File: src/rtl/can_edge_timestamper_pkg.sv
// Shared definitions for the CAN edge timestamper.
// Contents: datapath widths, the fine-code ceiling, the synchroniser latency,
// the FIFO depth, the timestamp record type, the capture FSM state encoding
// and the fine-code clamp helper.
package can_tdc_pkg;

  localparam int COARSE_W   = 32;
  localparam int FINE_W     = 7;
  localparam int FINE_MAX   = 100;
  localparam int SYNC_LAT   = 3;
  localparam int FIFO_DEPTH = 4;
  localparam int LEVEL_W    = $clog2(FIFO_DEPTH) + 1;

  typedef struct packed {
    logic [COARSE_W-1:0] coarse;
    logic [FINE_W-1:0]   fine;
  } ts_t;

  typedef enum logic [1:0] {
    DISARMED = 2'd0,
    WAIT_LOW = 2'd1,
    ARMED    = 2'd2
  } state_t;

  // Codes above the last usable tap saturate at FINE_MAX.
  function automatic logic [FINE_W-1:0] clamp_fine(input logic [FINE_W-1:0] code);
    return (code > FINE_W'(FINE_MAX)) ? FINE_W'(FINE_MAX) : code;
  endfunction

endpackage

File: src/rtl/can_edge_timestamper_if.sv
// Timestamp stream between the timestamper and its consumer.
// Signals:
//   ts_valid  - head entry present (driven by master)
//   ts_ready  - consumer accepts the head (driven by slave)
//   ts_coarse - latency-compensated coarse count of the edge
//   ts_fine   - clamped TDC fine code of the edge
// Parameters CW/FW allow a narrower coarse field than the package default.
interface can_edge_timestamper_if import can_tdc_pkg::*; #(
  parameter int CW = COARSE_W,
  parameter int FW = FINE_W
);
  logic          ts_valid;
  logic          ts_ready;
  logic [CW-1:0] ts_coarse;
  logic [FW-1:0] ts_fine;

  modport master (output ts_valid, output ts_coarse, output ts_fine, input ts_ready);
  modport slave  (input ts_valid, input ts_coarse, input ts_fine, output ts_ready);
endinterface

File: src/rtl/can_edge_timestamper_ts_fifo.sv
// ts_fifo: first-word-fall-through FIFO with a valid/ready read side.
// Ports:
//   clk, rst   - clock, asynchronous active-high reset
//   push       - write request; silently refused when full without a pop
//   push_data  - entry to store
//   ready      - consumer accepts the head this cycle
//   valid      - head entry present
//   head       - current head entry (held while ready is low)
//   level      - number of entries held
//   full       - all DEPTH entries occupied
// DEPTH must be a power of two (>= 2) so the pointers wrap naturally.
module ts_fifo #(
  parameter int W     = 39,
  parameter int DEPTH = 4
) (
  input  logic                     clk,
  input  logic                     rst,
  input  logic                     push,
  input  logic [W-1:0]             push_data,
  input  logic                     ready,
  output logic                     valid,
  output logic [W-1:0]             head,
  output logic [$clog2(DEPTH):0]   level,
  output logic                     full
);
  localparam int AW = $clog2(DEPTH);
  localparam int LW = AW + 1;

  logic [W-1:0]  mem_r [DEPTH];
  logic [AW-1:0] wr_ptr_r;
  logic [AW-1:0] rd_ptr_r;
  logic [LW-1:0] level_r;
  logic          pop_s;
  logic          push_ok_s;

  // A pop frees a slot in the same cycle, so a push while full is accepted then.
  always_comb begin
    pop_s     = (level_r != '0) & ready;
    push_ok_s = push & ((level_r != LW'(DEPTH)) | pop_s);
  end

  // Storage, pointers and occupancy.
  always_ff @(posedge clk or posedge rst) begin
    if (rst) begin
      for (int i = 0; i < DEPTH; i++) begin
        mem_r[i] <= '0;
      end
      wr_ptr_r <= '0;
      rd_ptr_r <= '0;
      level_r  <= '0;
    end else begin
      if (push_ok_s) begin
        mem_r[wr_ptr_r] <= push_data;
        wr_ptr_r        <= wr_ptr_r + AW'(1);
      end
      if (pop_s) begin
        rd_ptr_r <= rd_ptr_r + AW'(1);
      end
      case ({push_ok_s, pop_s})
        2'b10:   level_r <= level_r + LW'(1);
        2'b01:   level_r <= level_r - LW'(1);
        default: level_r <= level_r;
      endcase
    end
  end

  assign valid = (level_r != '0);
  assign full  = (level_r == LW'(DEPTH));
  assign head  = mem_r[rd_ptr_r];
  assign level = level_r;

endmodule

File: src/rtl/can_edge_timestamper.sv
// can_edge_timestamper: pairs each rising edge of the asynchronous CAN RX
// line with the coarse CLK count and the TDC fine code, queueing one
// {coarse, fine} timestamp per edge for a valid/ready consumer.
// Ports:
//   CLK, RST    - system clock, asynchronous active-high reset
//   en          - capture enable
//   CAN_logic   - raw CAN RX level, asynchronous to CLK
//   fine_time   - TDC fine code, already static when the edge is seen here
//   ts          - timestamp stream (master side)
//   fifo_level  - entries queued
//   overflow    - sticky: an edge was dropped because the queue was full
// Parameter CW narrows the coarse counter (defaults to COARSE_W).
module can_edge_timestamper import can_tdc_pkg::*; #(
  parameter int CW = COARSE_W
) (
  input  logic                  CLK,
  input  logic                  RST,
  input  logic                  en,
  input  logic                  CAN_logic,
  input  logic [FINE_W-1:0]     fine_time,
  can_edge_timestamper_if.master ts,
  output logic [LEVEL_W-1:0]    fifo_level,
  output logic                  overflow
);
  logic [CW-1:0]        coarse_cnt_r;
  logic                 s1_r;
  logic                 s2_r;
  logic                 s3_r;
  logic                 edge_det_r;
  state_t               state_r;
  state_t               state_next_s;
  logic                 capture_s;
  logic [CW+FINE_W-1:0] cap_data_s;
  logic [CW+FINE_W-1:0] head_s;
  logic                 valid_s;
  logic                 full_s;
  logic                 overflow_r;

  // Free-running coarse counter, independent of en.
  always_ff @(posedge CLK or posedge RST) begin
    if (RST) begin
      coarse_cnt_r <= '0;
    end else begin
      coarse_cnt_r <= coarse_cnt_r + CW'(1);
    end
  end

  // Two-flop synchroniser, history flop and registered rising-edge pulse.
  // The pulse lands SYNC_LAT cycles after the cycle in which the line rose.
  always_ff @(posedge CLK or posedge RST) begin
    if (RST) begin
      s1_r       <= 1'b0;
      s2_r       <= 1'b0;
      s3_r       <= 1'b0;
      edge_det_r <= 1'b0;
    end else begin
      s1_r       <= CAN_logic;
      s2_r       <= s1_r;
      s3_r       <= s2_r;
      edge_det_r <= s2_r & ~s3_r;
    end
  end

  // Capture FSM state register.
  always_ff @(posedge CLK or posedge RST) begin
    if (RST) begin
      state_r <= DISARMED;
    end else begin
      state_r <= state_next_s;
    end
  end

  // Next state: WAIT_LOW refuses to arm on a line that is already high,
  // so the first timestamp is always a complete low-to-high transition.
  always_comb begin
    state_next_s = state_r;
    if (!en) begin
      state_next_s = DISARMED;
    end else begin
      case (state_r)
        DISARMED: state_next_s = WAIT_LOW;
        WAIT_LOW: begin
          if (!s2_r) begin
            state_next_s = ARMED;
          end else begin
            state_next_s = WAIT_LOW;
          end
        end
        ARMED:    state_next_s = ARMED;
        default:  state_next_s = DISARMED;
      endcase
    end
  end

  // Edge qualification and timestamp formation. Subtracting the synchroniser
  // latency in CW bits wraps correctly when the counter has just rolled over.
  // An edge in the cycle en falls is dropped because en gates it here.
  always_comb begin
    capture_s  = edge_det_r & en & (state_r == ARMED);
    cap_data_s = {coarse_cnt_r - CW'(SYNC_LAT), clamp_fine(fine_time)};
  end

  // The FIFO write port is the capture register: the entry becomes visible
  // the cycle after the edge pulse.
  ts_fifo #(
    .W     (CW + FINE_W),
    .DEPTH (FIFO_DEPTH)
  ) u_fifo (
    .clk       (CLK),
    .rst       (RST),
    .push      (capture_s),
    .push_data (cap_data_s),
    .ready     (ts.ts_ready),
    .valid     (valid_s),
    .head      (head_s),
    .level     (fifo_level),
    .full      (full_s)
  );

  // Sticky drop flag; a same-cycle pop makes room, so that edge is not lost.
  always_ff @(posedge CLK or posedge RST) begin
    if (RST) begin
      overflow_r <= 1'b0;
    end else if (capture_s & full_s & ~(valid_s & ts.ts_ready)) begin
      overflow_r <= 1'b1;
    end else begin
      overflow_r <= overflow_r;
    end
  end

  assign ts.ts_valid  = valid_s;
  assign ts.ts_coarse = head_s[CW+FINE_W-1:FINE_W];
  assign ts.ts_fine   = head_s[FINE_W-1:0];
  assign overflow     = overflow_r;

endmodule
File: src/flat_wrapper.sv
// flat-port wrapper written by rule: the top's interface ports become plain ports
module can_edge_timestamper_flat import can_tdc_pkg::*;
#(
  parameter int CW = COARSE_W
)
  (CLK, RST, en, CAN_logic, fine_time, fifo_level, overflow, ts_ts_valid, ts_ts_coarse, ts_ts_fine, ts_ts_ready);
  can_edge_timestamper_if #(.CW(CW)) ts_i ();
  input  logic CLK;
  input  logic RST;
  input  logic en;
  input  logic CAN_logic;
  input  logic [FINE_W-1:0] fine_time;
  output logic [LEVEL_W-1:0] fifo_level;
  output logic overflow;
  output wire logic [$bits(ts_i.ts_valid)-1:0] ts_ts_valid;
  output wire logic [$bits(ts_i.ts_coarse)-1:0] ts_ts_coarse;
  output wire logic [$bits(ts_i.ts_fine)-1:0] ts_ts_fine;
  input wire logic [$bits(ts_i.ts_ready)-1:0] ts_ts_ready;
  assign ts_ts_valid = ts_i.ts_valid;
  assign ts_ts_coarse = ts_i.ts_coarse;
  assign ts_ts_fine = ts_i.ts_fine;
  assign ts_i.ts_ready = ts_ts_ready;
  can_edge_timestamper #(.CW(CW)) u_core (.CLK(CLK), .RST(RST), .en(en), .CAN_logic(CAN_logic), .fine_time(fine_time), .ts(ts_i), .fifo_level(fifo_level), .overflow(overflow));
endmodule
File: config.mk
export PLATFORM = ihp-sg13g2
export DESIGN_NAME = can_edge_timestamper_flat
export DESIGN_NICKNAME = d
export VERILOG_FILES = /design/src/rtl/can_edge_timestamper_pkg.sv /design/src/rtl/can_edge_timestamper_if.sv /design/src/rtl/can_edge_timestamper_ts_fifo.sv /design/src/rtl/can_edge_timestamper.sv /design/src/flat_wrapper.sv
export SDC_FILE = /design/constraint.sdc
export NUM_CORES = 1
export LEC_CHECK = 0
export BUFFER_PORTS_ARGS = -buffer_cell sg13g2_buf_2
export CORE_AREA = 25 25 242 245
export DETAILED_ROUTE_END_ITERATION = 8
export DIE_AREA = 0 0 267 270
export GPL_TIMING_DRIVEN = 0
export PLACE_DENSITY_LB_ADDON = 0.25
export RECOVER_POWER = 100
export SLEW_MARGIN = 10
export SYNTH_ARGS = -nofsm -noshare
export SYNTH_HDL_FRONTEND = slang
export SYNTH_SLANG_ARGS = --single-unit
File: constraint.sdc
create_clock -name CLK -period 7 [get_ports CLK]
set_clock_uncertainty 0.05 [all_clocks]
set_input_delay 1.05 -clock CLK [delete_from_list [all_inputs] [get_ports CLK]]
set_output_delay 1.05 -clock CLK [all_outputs]
set_load 0.02 [all_outputs]
==> metrics.cfg, run 1 <==
[synth]
synth_area_um2=16790
syn_inst=823
ys_seq_area_share_pct=58.93
ys_ff_latch=202
synth.distinct_cells=32
avgSynthCellArea_um2=20.40
synth_fp_nets=835
synth_warnings=1

[routing]
wl_per_cell_um=34.60
first_pass_iters=4
ant_nets=0
drcViolationCount=0
vias=6564
drt-total-wl_um=34260
via_per_inst=6.630
drt_iter0_markers=215

[sta]
hold_viol_final=0
worst_pin_slew_ns=0.5551
maxSlewHeadroom_pct=77.86
drv_fanout=0
post-route-min-period_ns=2.915
rsz0062_at_grt=no
drv_slew=0
setup_tns_ns=0
setup_violations=0
clock.fmax_mhz=343.0
min_period_over_period_pct=41.65

[placement]
place.gp.congestion=0.4791
hpwl_um=25840
dpl_cell_area_um2=17860
numPortBuffers=54

[pwr]
p_leak_uw=1.821
power_uw=3020
powerDensity_nw_per_um2=157.6
peakVddDrop_uv=2783

[outcome]
status=finished, final reports clean

[layout]
n_antenna_cell=0
fin_area_um2=19160
post-route-util_pct=41.09
drive_above_1_share_pct=5.657
mostFrequentLayoutCells=dfrbpq_1, buf_1, nand2_1, o21ai_1, xnor2_1
area_growth_pct=14.12
nets=1001
final_common_cell=dfrbpq_1
fillers=2825

[critical_path]
critPathKind=reg -> out
cp.arrival_ns=1.82
critPathRequiredTime_ns=5.90
path_max_fanout=8
worst_setup_path_end_kind=primary output
setup.worst_path.start_class=flop

[global_routing]
grt_max_degree=9
grt_pass1_wl_um=52320
grt_pass1_vias=7117
antenna_found_initial=0
grt_usage_pct=6.216
grt_overflow_total=0

[clock_tree]
cts_hold_buf=0
cts_made_buffers=31
postCtsSetupRepairBufs=0
cts_buffer_depth=3
clkTransAtPathRegs_ns=0.03
cts_tree=done
clock_latency_ns=0.31
cts.sinks=202
cts-root-buf=buf_8
cts_max_level=2
postCtsResizedCells=0

[floorplanning]
well_tap_count=0
die_h_um=270
floorplan.rows=57
start_util_pct=36.00
io_pins=56
dieArea_um2=72090
die_x_um=267
coreArea_um2=46640

[run]
cap_violations=0

[worst_hold_path]
hold_path_class=reg -> reg

-- where the power goes --
group	internal [uW]	total (uW)	switching, uW
clock	650	992	340
sequential	1600	1610	11.2
combinational	266	414	148
-- worst max-delay path, stage by stage, from the launching register on --
cell and delay (ns):
dfrbpq_1 0.17, buf_1 0.16, buf_1 0.21, buf_1 0.44, mux4_1 0.39, buf_1 0.14
-- per-layer routing --
layer / track usage (%) / vias to the layer above / wire length, um
Metal1: - / 3366 / -
Metal2: 15.06 / 3152 / 18190
Metal3: 10.29 / 46 / 15760
Metal4: 0 / 0 / 300
Metal5: 0 / - / 0
-- path summary, 6_finish.rpt --
check	startpoint	to	slack, ns	depth (start not counted)
max	u_core.u_fifo.rd_ptr_r[0]	ts_ts_coarse[16]	4.08	5
max reg2reg	u_core.coarse_cnt_r[0]	u_core.u_fifo.mem_r[116]	4.63	10
min	u_core.s1_r	u_core.s2_r	0.14	0
min in group asynchronous	RST	u_core.u_fifo.mem_r[52]	1.27	4
max in group asynchronous	RST	u_core.u_fifo.mem_r[93]	4.92	6
min reg2reg	u_core.s1_r	u_core.s2_r	0.14	0
-- synthesized netlist by cell type, drive strengths merged --
cell    instances  area (um2)
mux2            9       163.3
mux4           39        1486
and2            4       36.29
nand2b          4       36.29
and3            3       38.10
and4            3       45.36
nand3          14       127.0
a21o            1       12.70
buf            66       587.9
o21ai         157        1424
nor2b           8       76.20
xnor2          45       653.2
inv            14       76.20
nor2           19       137.9
nand3b          5       63.50
a21oi           6       54.43
nor4            5       76.20
nand2         176        1277
or3             3       38.10
or2             1       9.072
nand4           8       87.09
xor2           16       232.2
dfrbpq        202        9896
nor3           15       157.9
-- cell families (layout without fill, tap and decap cells) --
| family | after synthesis | in the layout | synth area share, % |
|---|---|---|---|
| buffers and inverters | 80 | 247 | 3.955 |
| AO/OA/AOI/OAI | 164 | 164 | 8.882 |
| XOR/XNOR | 61 | 61 | 5.273 |
| multiplexers | 48 | 48 | 9.822 |
| flip-flops | 202 | 202 | 58.93 |
| AND/OR/NAND/NOR | 268 | 268 | 13.14 |
-- state kept, by name (all words and copies together) (netlist names) --
register	flops
u_core.u_fifo.rd_ptr_r	2
u_core.s2_r	1
u_core.u_fifo.mem_r	156
u_core.edge_det_r	1
u_core.state_r	2
u_core.overflow	1
u_core.s1_r	1
u_core.u_fifo.wr_ptr_r	2
u_core.s3_r	1
u_core.coarse_cnt_r	32
u_core.u_fifo.level	3
-- area by class of cell --
| type | count | area (um2) | share of cell area (%) |
|---|---|---|---|
| multi-input combinational | 541 | 6214 | 32.43 |
| sequential | 202 | 9896 | 51.64 |
| timing repair buffer | 133 | 981.6 | 5.122 |
| buffer | 66 | 562.5 | 2.935 |
| inverter | 14 | 76.20 | 0.3977 |
| clock buffer | 34 | 1433 | 7.480 |
-- metrics by stage --
stage	hold slack, ns	cells	setup WS (ns)
global placement	0.1362	877	0.7106
floorplan	0.1336	823	2.268
detailed placement	0.1362	956	4.041
global route	0.1466	990	4.006
finish	0.1425	990	4.085
CTS	0.1434	990	4.102
(Power assumes the default switching activity.)
==> inputs of run 2 (changes only) <==
- clock period: 7 -> 2.8 ns (I/O delays scaled with it)
==> run 2 against run 1 <==
Hold slack worse by 0.0022 ns. Sequential power grew to 2.5 times the previous value. Worst setup slack worse by 3.5 ns. Critical path depth stayed put. Final cell count is 0.20% lower. First-iteration DRC count is 41% higher. Highest routed layer is now Metal5.
==> metrics.cfg, run 2 (synthesized netlist as in run 1, its figures left out) <==
[clock_tree]
cts.sinks=202  ; unchanged
cts_tree=done
clkTransAtPathRegs_ns=0.03  ; about the same
cts-root-buf=buf_8
postCtsSetupRepairBufs=0  ; unchanged
cts_hold_buf=0  ; unchanged
cts_max_level=2  ; unchanged
cts_buffer_depth=3  ; unchanged
postCtsResizedCells=0  ; unchanged
cts_made_buffers=31  ; unchanged
clock_latency_ns=0.30  ; about the same

[layout]
n_antenna_cell=0  ; unchanged
regMostFlops=u_core.u_fifo.mem_r
nets=999  ; -0.20%
mostFrequentLayoutCells=dfrbpq_1, buf_1, nand2_1, o21ai_1, xnor2_1
largest_reg_flops=156  ; unchanged
area_growth_pct=13.94
fillers=2805  ; -0.71%
drive_above_1_share_pct=5.567  ; -0.090 points
final_common_cell=dfrbpq_1
fin_area_um2=19130  ; -0.16%
stdcell_count=988  ; -0.20%

[global_routing]
grt_max_degree=9  ; unchanged
antenna_found_initial=0  ; unchanged
grt_usage_pct=6.135  ; -0.081 points
grt_pass1_vias=6985  ; -1.9%
grt_pass1_wl_um=51260  ; -2.0%
grt_overflow_total=0  ; unchanged

[floorplanning]
dieArea_um2=72090  ; unchanged
die_h_um=270  ; unchanged
die_x_um=267  ; unchanged
coreArea_um2=46640  ; unchanged
start_util_pct=36.00  ; unchanged
well_tap_count=0  ; unchanged
floorplan.rows=57  ; unchanged
io_pins=56  ; unchanged

[routing]
ant_nets=0  ; unchanged
drt_iter0_markers=304  ; +41%
wl_per_cell_um=34.39  ; -0.61%
drcViolationCount=0  ; unchanged
via_per_inst=6.630  ; about the same
drt-total-wl_um=33980  ; -0.81%
vias=6550  ; -0.21%
first_pass_iters=6  ; +2

[sta]
timing.final.ws_setup_ns=0.5439  ; -3.541 ns
setup_violations=0  ; unchanged
drv_slew=0  ; unchanged
clock.fmax_mhz=443.2
drv_fanout=0  ; unchanged
hold_viol_final=0  ; unchanged
maxSlewHeadroom_pct=78.75  ; +0.89 points
min_period_over_period_pct=80.58
rsz0062_at_grt=no
worst_pin_slew_ns=0.5328  ; -0.02223 ns
post-route-min-period_ns=2.256

[pwr]
p_leak_uw=1.829  ; +0.44%
powerDensity_nw_per_um2=394.3  ; +150%
power_uw=7544  ; +150%
clkPwrFrac_pct=32.9  ; about the same
switching_share_pct=16.52  ; about the same
p_seq_share_pct=53.5  ; about the same
p_switching_uw=1246  ; +150%
peakVddDrop_uv=3989  ; +43%
combPwrFrac_pct=13.6  ; about the same
p_int_uw=6295  ; +150%

[critical_path]
slowest_stage=buf_1
cp_cell_sequence=buf_1 > buf_1 > buf_1 > mux4_1 > buf_1
cpMostUsedCell=buf_1
critPathKind=reg -> out
path_max_fanout=8  ; unchanged
critPathRequiredTime_ns=2.33  ; -3.57 ns
worst_setup_path_end_kind=primary output
cp.arrival_ns=1.79  ; -0.03 ns
critPathMaxStageDelay_ns=0.43  ; about the same
setup.worst_path.start_class=flop

[placement]
numPortBuffers=54  ; unchanged
placed_cells=954  ; -0.21%
pre_cts_slack_ns=0.5071  ; -3.534 ns
place.gp.congestion=0.4881  ; +1.9%
hpwl_um=25610  ; -0.91%
dpl_cell_area_um2=17840  ; about the same

[worst_hold_path]
hold_path_class=reg -> reg

[run]
cap_violations=0  ; unchanged

[outcome]
status=finished, final reports clean

-- run 2: cell count changes in the layout (fill, tap and decap cells not counted), sizes merged --
cell,previous run,this run
buf,232,231
dlygate4sd2,1,0
-- run 2: routing by layer --
metal | wire, um | global-route usage, % | part of all wire [%]
Metal5 | 33 | 0 | 0.097
Metal4 | 288 | 0 | 0.85
Metal3 | 15880 | 10.40 | 47
Metal2 | 17770 | 14.55 | 52
-- run 2: worst max-delay path: cells and delay by family, from the launching register on --
family / cells / cell delay (ns)
buffers and inverters: 4 / 0.93
muxes: 1 / 0.39
DFF: 1 / 0.17
-- run 2: final timing paths --
check / from / endpoint / slack [ns] / cells after the start
setup / recovery: u_core.u_fifo.rd_ptr_r[0] / ts_ts_coarse[16] / 0.54 / 5
max in group asynchronous: RST / u_core.u_fifo.mem_r[32] / 1.38 / 6
hold reg to reg: u_core.s1_r / u_core.s2_r / 0.14 / 0
hold / removal: u_core.s1_r / u_core.s2_r / 0.14 / 0
min in group asynchronous: RST / u_core.u_fifo.rd_ptr_r[1] / 0.50 / 3
setup reg to reg: u_core.coarse_cnt_r[0] / u_core.u_fifo.mem_r[155] / 0.57 / 10
-- run 2: power groups by stage --
stage	logic, uW	clock network (uW)	registers [uW]
floorplan	846	0	4070
global placement	1010	0	4090
detailed placement	1040	0	4070
CTS	1040	2500	4030
global route	1070	2600	4040
finish	1030	2480	4030
-- run 2: final cells by class --
class / instances / area [um2] / area share, %
Clock buffer: 34 / 1433 / 7.492
Inverter: 14 / 76.20 / 0.3983
Timing Repair Buffer: 131 / 968.9 / 5.064
Buffer: 66 / 555.2 / 2.902
Sequential cell: 202 / 9896 / 51.72
Multi-Input combinational cell: 541 / 6203 / 32.42
-- run 2: through the flow --
step	TNS, ns	utilization, %	hold slack, ns
2_1_floorplan	0	-	0.1336
3_3_place_gp	-87.30	37.06	0.1376
3_5_place_dp	0	38.25	0.1359
4_1_cts	0	41.33	0.1374
5_1_grt	0	41.02	0.1165
6_report	0	41.02	0.1403
==> inputs of run 3 (changes only) <==
- clock period: 2.8 -> 1.8 ns (I/O delays scaled with it)
==> run 3 against run 2 <==
Via count is 1.6% higher. Critical path depth unchanged. Global-route usage up 0.11 points. Highest routed layer is now Metal4. Critical path type unchanged. Combinational power up 60%.
==> metrics.cfg, run 3 (synthesized netlist as in run 1, its figures left out) <==
[pwr]
p_leak_uw=1.801  ; -1.5%
powerDensity_nw_per_um2=597.5  ; +52%
p_seq_share_pct=53.1  ; -0.4 points
switching_share_pct=16.71  ; +0.19 points
p_switching_uw=1974  ; +58%
peakVddDrop_uv=9060  ; +130%
clkPwrFrac_pct=32.9  ; about the same
combPwrFrac_pct=14.0  ; +0.4 points
p_int_uw=9832  ; +56%
power_uw=11810  ; +57%

[sta]
setup_violations=0  ; unchanged
min_period_over_period_pct=94.28
post-route-min-period_ns=1.697
maxSlewHeadroom_pct=87.88  ; +9.1 points
drv_slew=0  ; unchanged
clock.fmax_mhz=589.3
setup_tns_ns=0  ; unchanged
drv_fanout=0  ; unchanged
worst_pin_slew_ns=0.3039  ; -0.2289 ns
timing.final.ws_setup_ns=0.1030  ; -0.4409 ns
hold_viol_final=0  ; unchanged

[layout]
mostFrequentLayoutCells=dfrbpq_1, nand2_1, o21ai_1, buf_1, buf_2
final_common_cell=dfrbpq_1
fin_area_um2=19760  ; +3.3%
regArea_um2=9896  ; unchanged
regMostFlops=u_core.u_fifo.mem_r
largest_reg_flops=156  ; unchanged
area_growth_pct=17.69
drive_above_1_share_pct=15.98  ; +10 points
multiInputGateArea_um2=6280  ; +1.2%
fillers=2773  ; -1.1%
n_antenna_cell=0  ; unchanged
nets=1031  ; +3.2%

[routing]
vias=6653  ; +1.6%
wl_per_cell_um=34.22  ; -0.49%
ant_nets=0  ; unchanged
first_pass_iters=4  ; -2
drt_iter0_markers=278  ; -8.6%
via_per_inst=6.523  ; -1.6%
drt-total-wl_um=34910  ; +2.7%
drcViolationCount=0  ; unchanged

[critical_path]
r2r-start=u_core.u_fifo.level[0]
critPathRequiredTime_ns=1.48  ; -0.85 ns
cp.arrival_ns=1.38  ; -0.41 ns
r2r_slack_ns=0.11  ; -0.46 ns
cp_cell_sequence=buf_1 > buf_1 > buf_2 > mux4_1 > buf_2
slowest_stage=mux4_1
path_max_fanout=8  ; unchanged
worst_setup_path_end_kind=primary output
setup.worst_path.start_class=flop
r2r_cells=12  ; +2
critPathMaxStageDelay_ns=0.23  ; -0.20 ns
critPathKind=reg -> out
crit_start=u_core.u_fifo.rd_ptr_r[1]
worstReg2RegEnd=u_core.u_fifo.mem_r[26]
cp-endpoint=ts_ts_coarse[15]

[global_routing]
grt_pass1_wl_um=52330  ; +2.1%
metal2_usage_pct=15.33  ; +0.78 points
grt_use_metal3_pct=10.16  ; -0.24 points
grt_pass1_vias=6997  ; +0.17%
grt-busiest-layer=Metal2
antenna_found_initial=0  ; unchanged
grt_overflow_total=0  ; unchanged
grt_max_degree=9  ; unchanged
grt_usage_pct=6.247  ; +0.11 points
grt_use_metal4_pct=0.02976  ; +0.030 points

[run]
cap_violations=0  ; unchanged

[clock_tree]
cts.sinks=202  ; unchanged
clkTransAtPathRegs_ns=0.03  ; about the same
cts_tree=done
cts_max_level=2  ; unchanged
clock_latency_ns=0.31  ; about the same
cts_made_buffers=31  ; unchanged
cts_buffer_depth=3  ; unchanged
cts-root-buf=buf_8

[floorplanning]
coreArea_um2=46640  ; unchanged
die_h_um=270  ; unchanged
well_tap_count=0  ; unchanged
start_util_pct=36.00  ; unchanged
die_x_um=267  ; unchanged
floorplan.rows=57  ; unchanged
io_pins=56  ; unchanged
dieArea_um2=72090  ; unchanged

[placement]
place.gp.congestion=0.4818  ; -1.3%
numPortBuffers=54  ; unchanged
dpl_cell_area_um2=17860  ; +0.10%
pre_cts_slack_ns=-0.4445  ; -0.9516 ns
hpwl_um=25920  ; +1.2%

[outcome]
status=finished, final reports clean

[worst_hold_path]
hold_path_class=in -> reg

[run 3: cell count changes in the layout (fill, tap and decap cells not counted), sizes merged]
cell | previous run | this run
buf | 231 | 262
dlygate4sd3 | 0 | 1
[run 3: critical path, delay by kind of cell, from the launching register on]
kind                   cells  cell delay [ns]
DFF                        1             0.17
muxes                      1             0.23
buffers and inverters      4             0.67
[run 3: metrics by stage]
| step | instances | util [%] | hold slack, ns |
|---|---|---|---|
| CTS | 1000 | 41.80 | 0.06453 |
| finish | 1020 | 42.37 | 0.07774 |
| global placement | 877 | 37.06 | 0.1364 |
| floorplan | 823 | - | 0.1336 |
| detailed placement | 956 | 38.29 | 0.1359 |
| global route | 1020 | 42.37 | 0.07780 |
[run 3: routing by layer]
layer,wire (um),part of all wire (%)
Metal4,661,1.9
Metal5,0,0
Metal2,18700,54
Metal3,15550,45
[run 3: worst min-delay path by stage]
stage / start / cells past startpoint / to / slack (ns)
global placement: u_core.s1_r / 0 / u_core.s2_r / 0.14
finish: en / 3 / u_core.state_r[1] / 0.08
floorplan: u_core.s1_r / 0 / u_core.s2_r / 0.13
CTS: en / 3 / u_core.state_r[1] / 0.06
detailed placement: u_core.s1_r / 0 / u_core.s2_r / 0.14
global route: en / 3 / u_core.state_r[1] / 0.08
[run 3: power by group through the flow]
stage | Combinational [uW] | Sequential (uW) | Clock [uW]
floorplan | 1320 | 6320 | 0
global placement | 1570 | 6330 | 0
detailed placement | 1620 | 6330 | 0
CTS | 1640 | 6270 | 3890
global route | 1730 | 6280 | 4060
finish | 1650 | 6270 | 3880
[run 3: cell type report]
type	instances	share of cell area, %
buffer	65	2.993
clock buffer	34	7.253
inverter	14	0.4131
multi-input combinational	541	31.78
sequential	202	50.07
timing repair buffer	164	7.492
[run 3: what timing repair did]
action,in CTS,in global routing
setup buffers,9,21
endpoints found under the setup margin,172,144
gates cloned,0,0
pin swaps,5,7
hold buffers,1,0
endpoints found under the hold margin,1,0
gates resized for setup,30,29
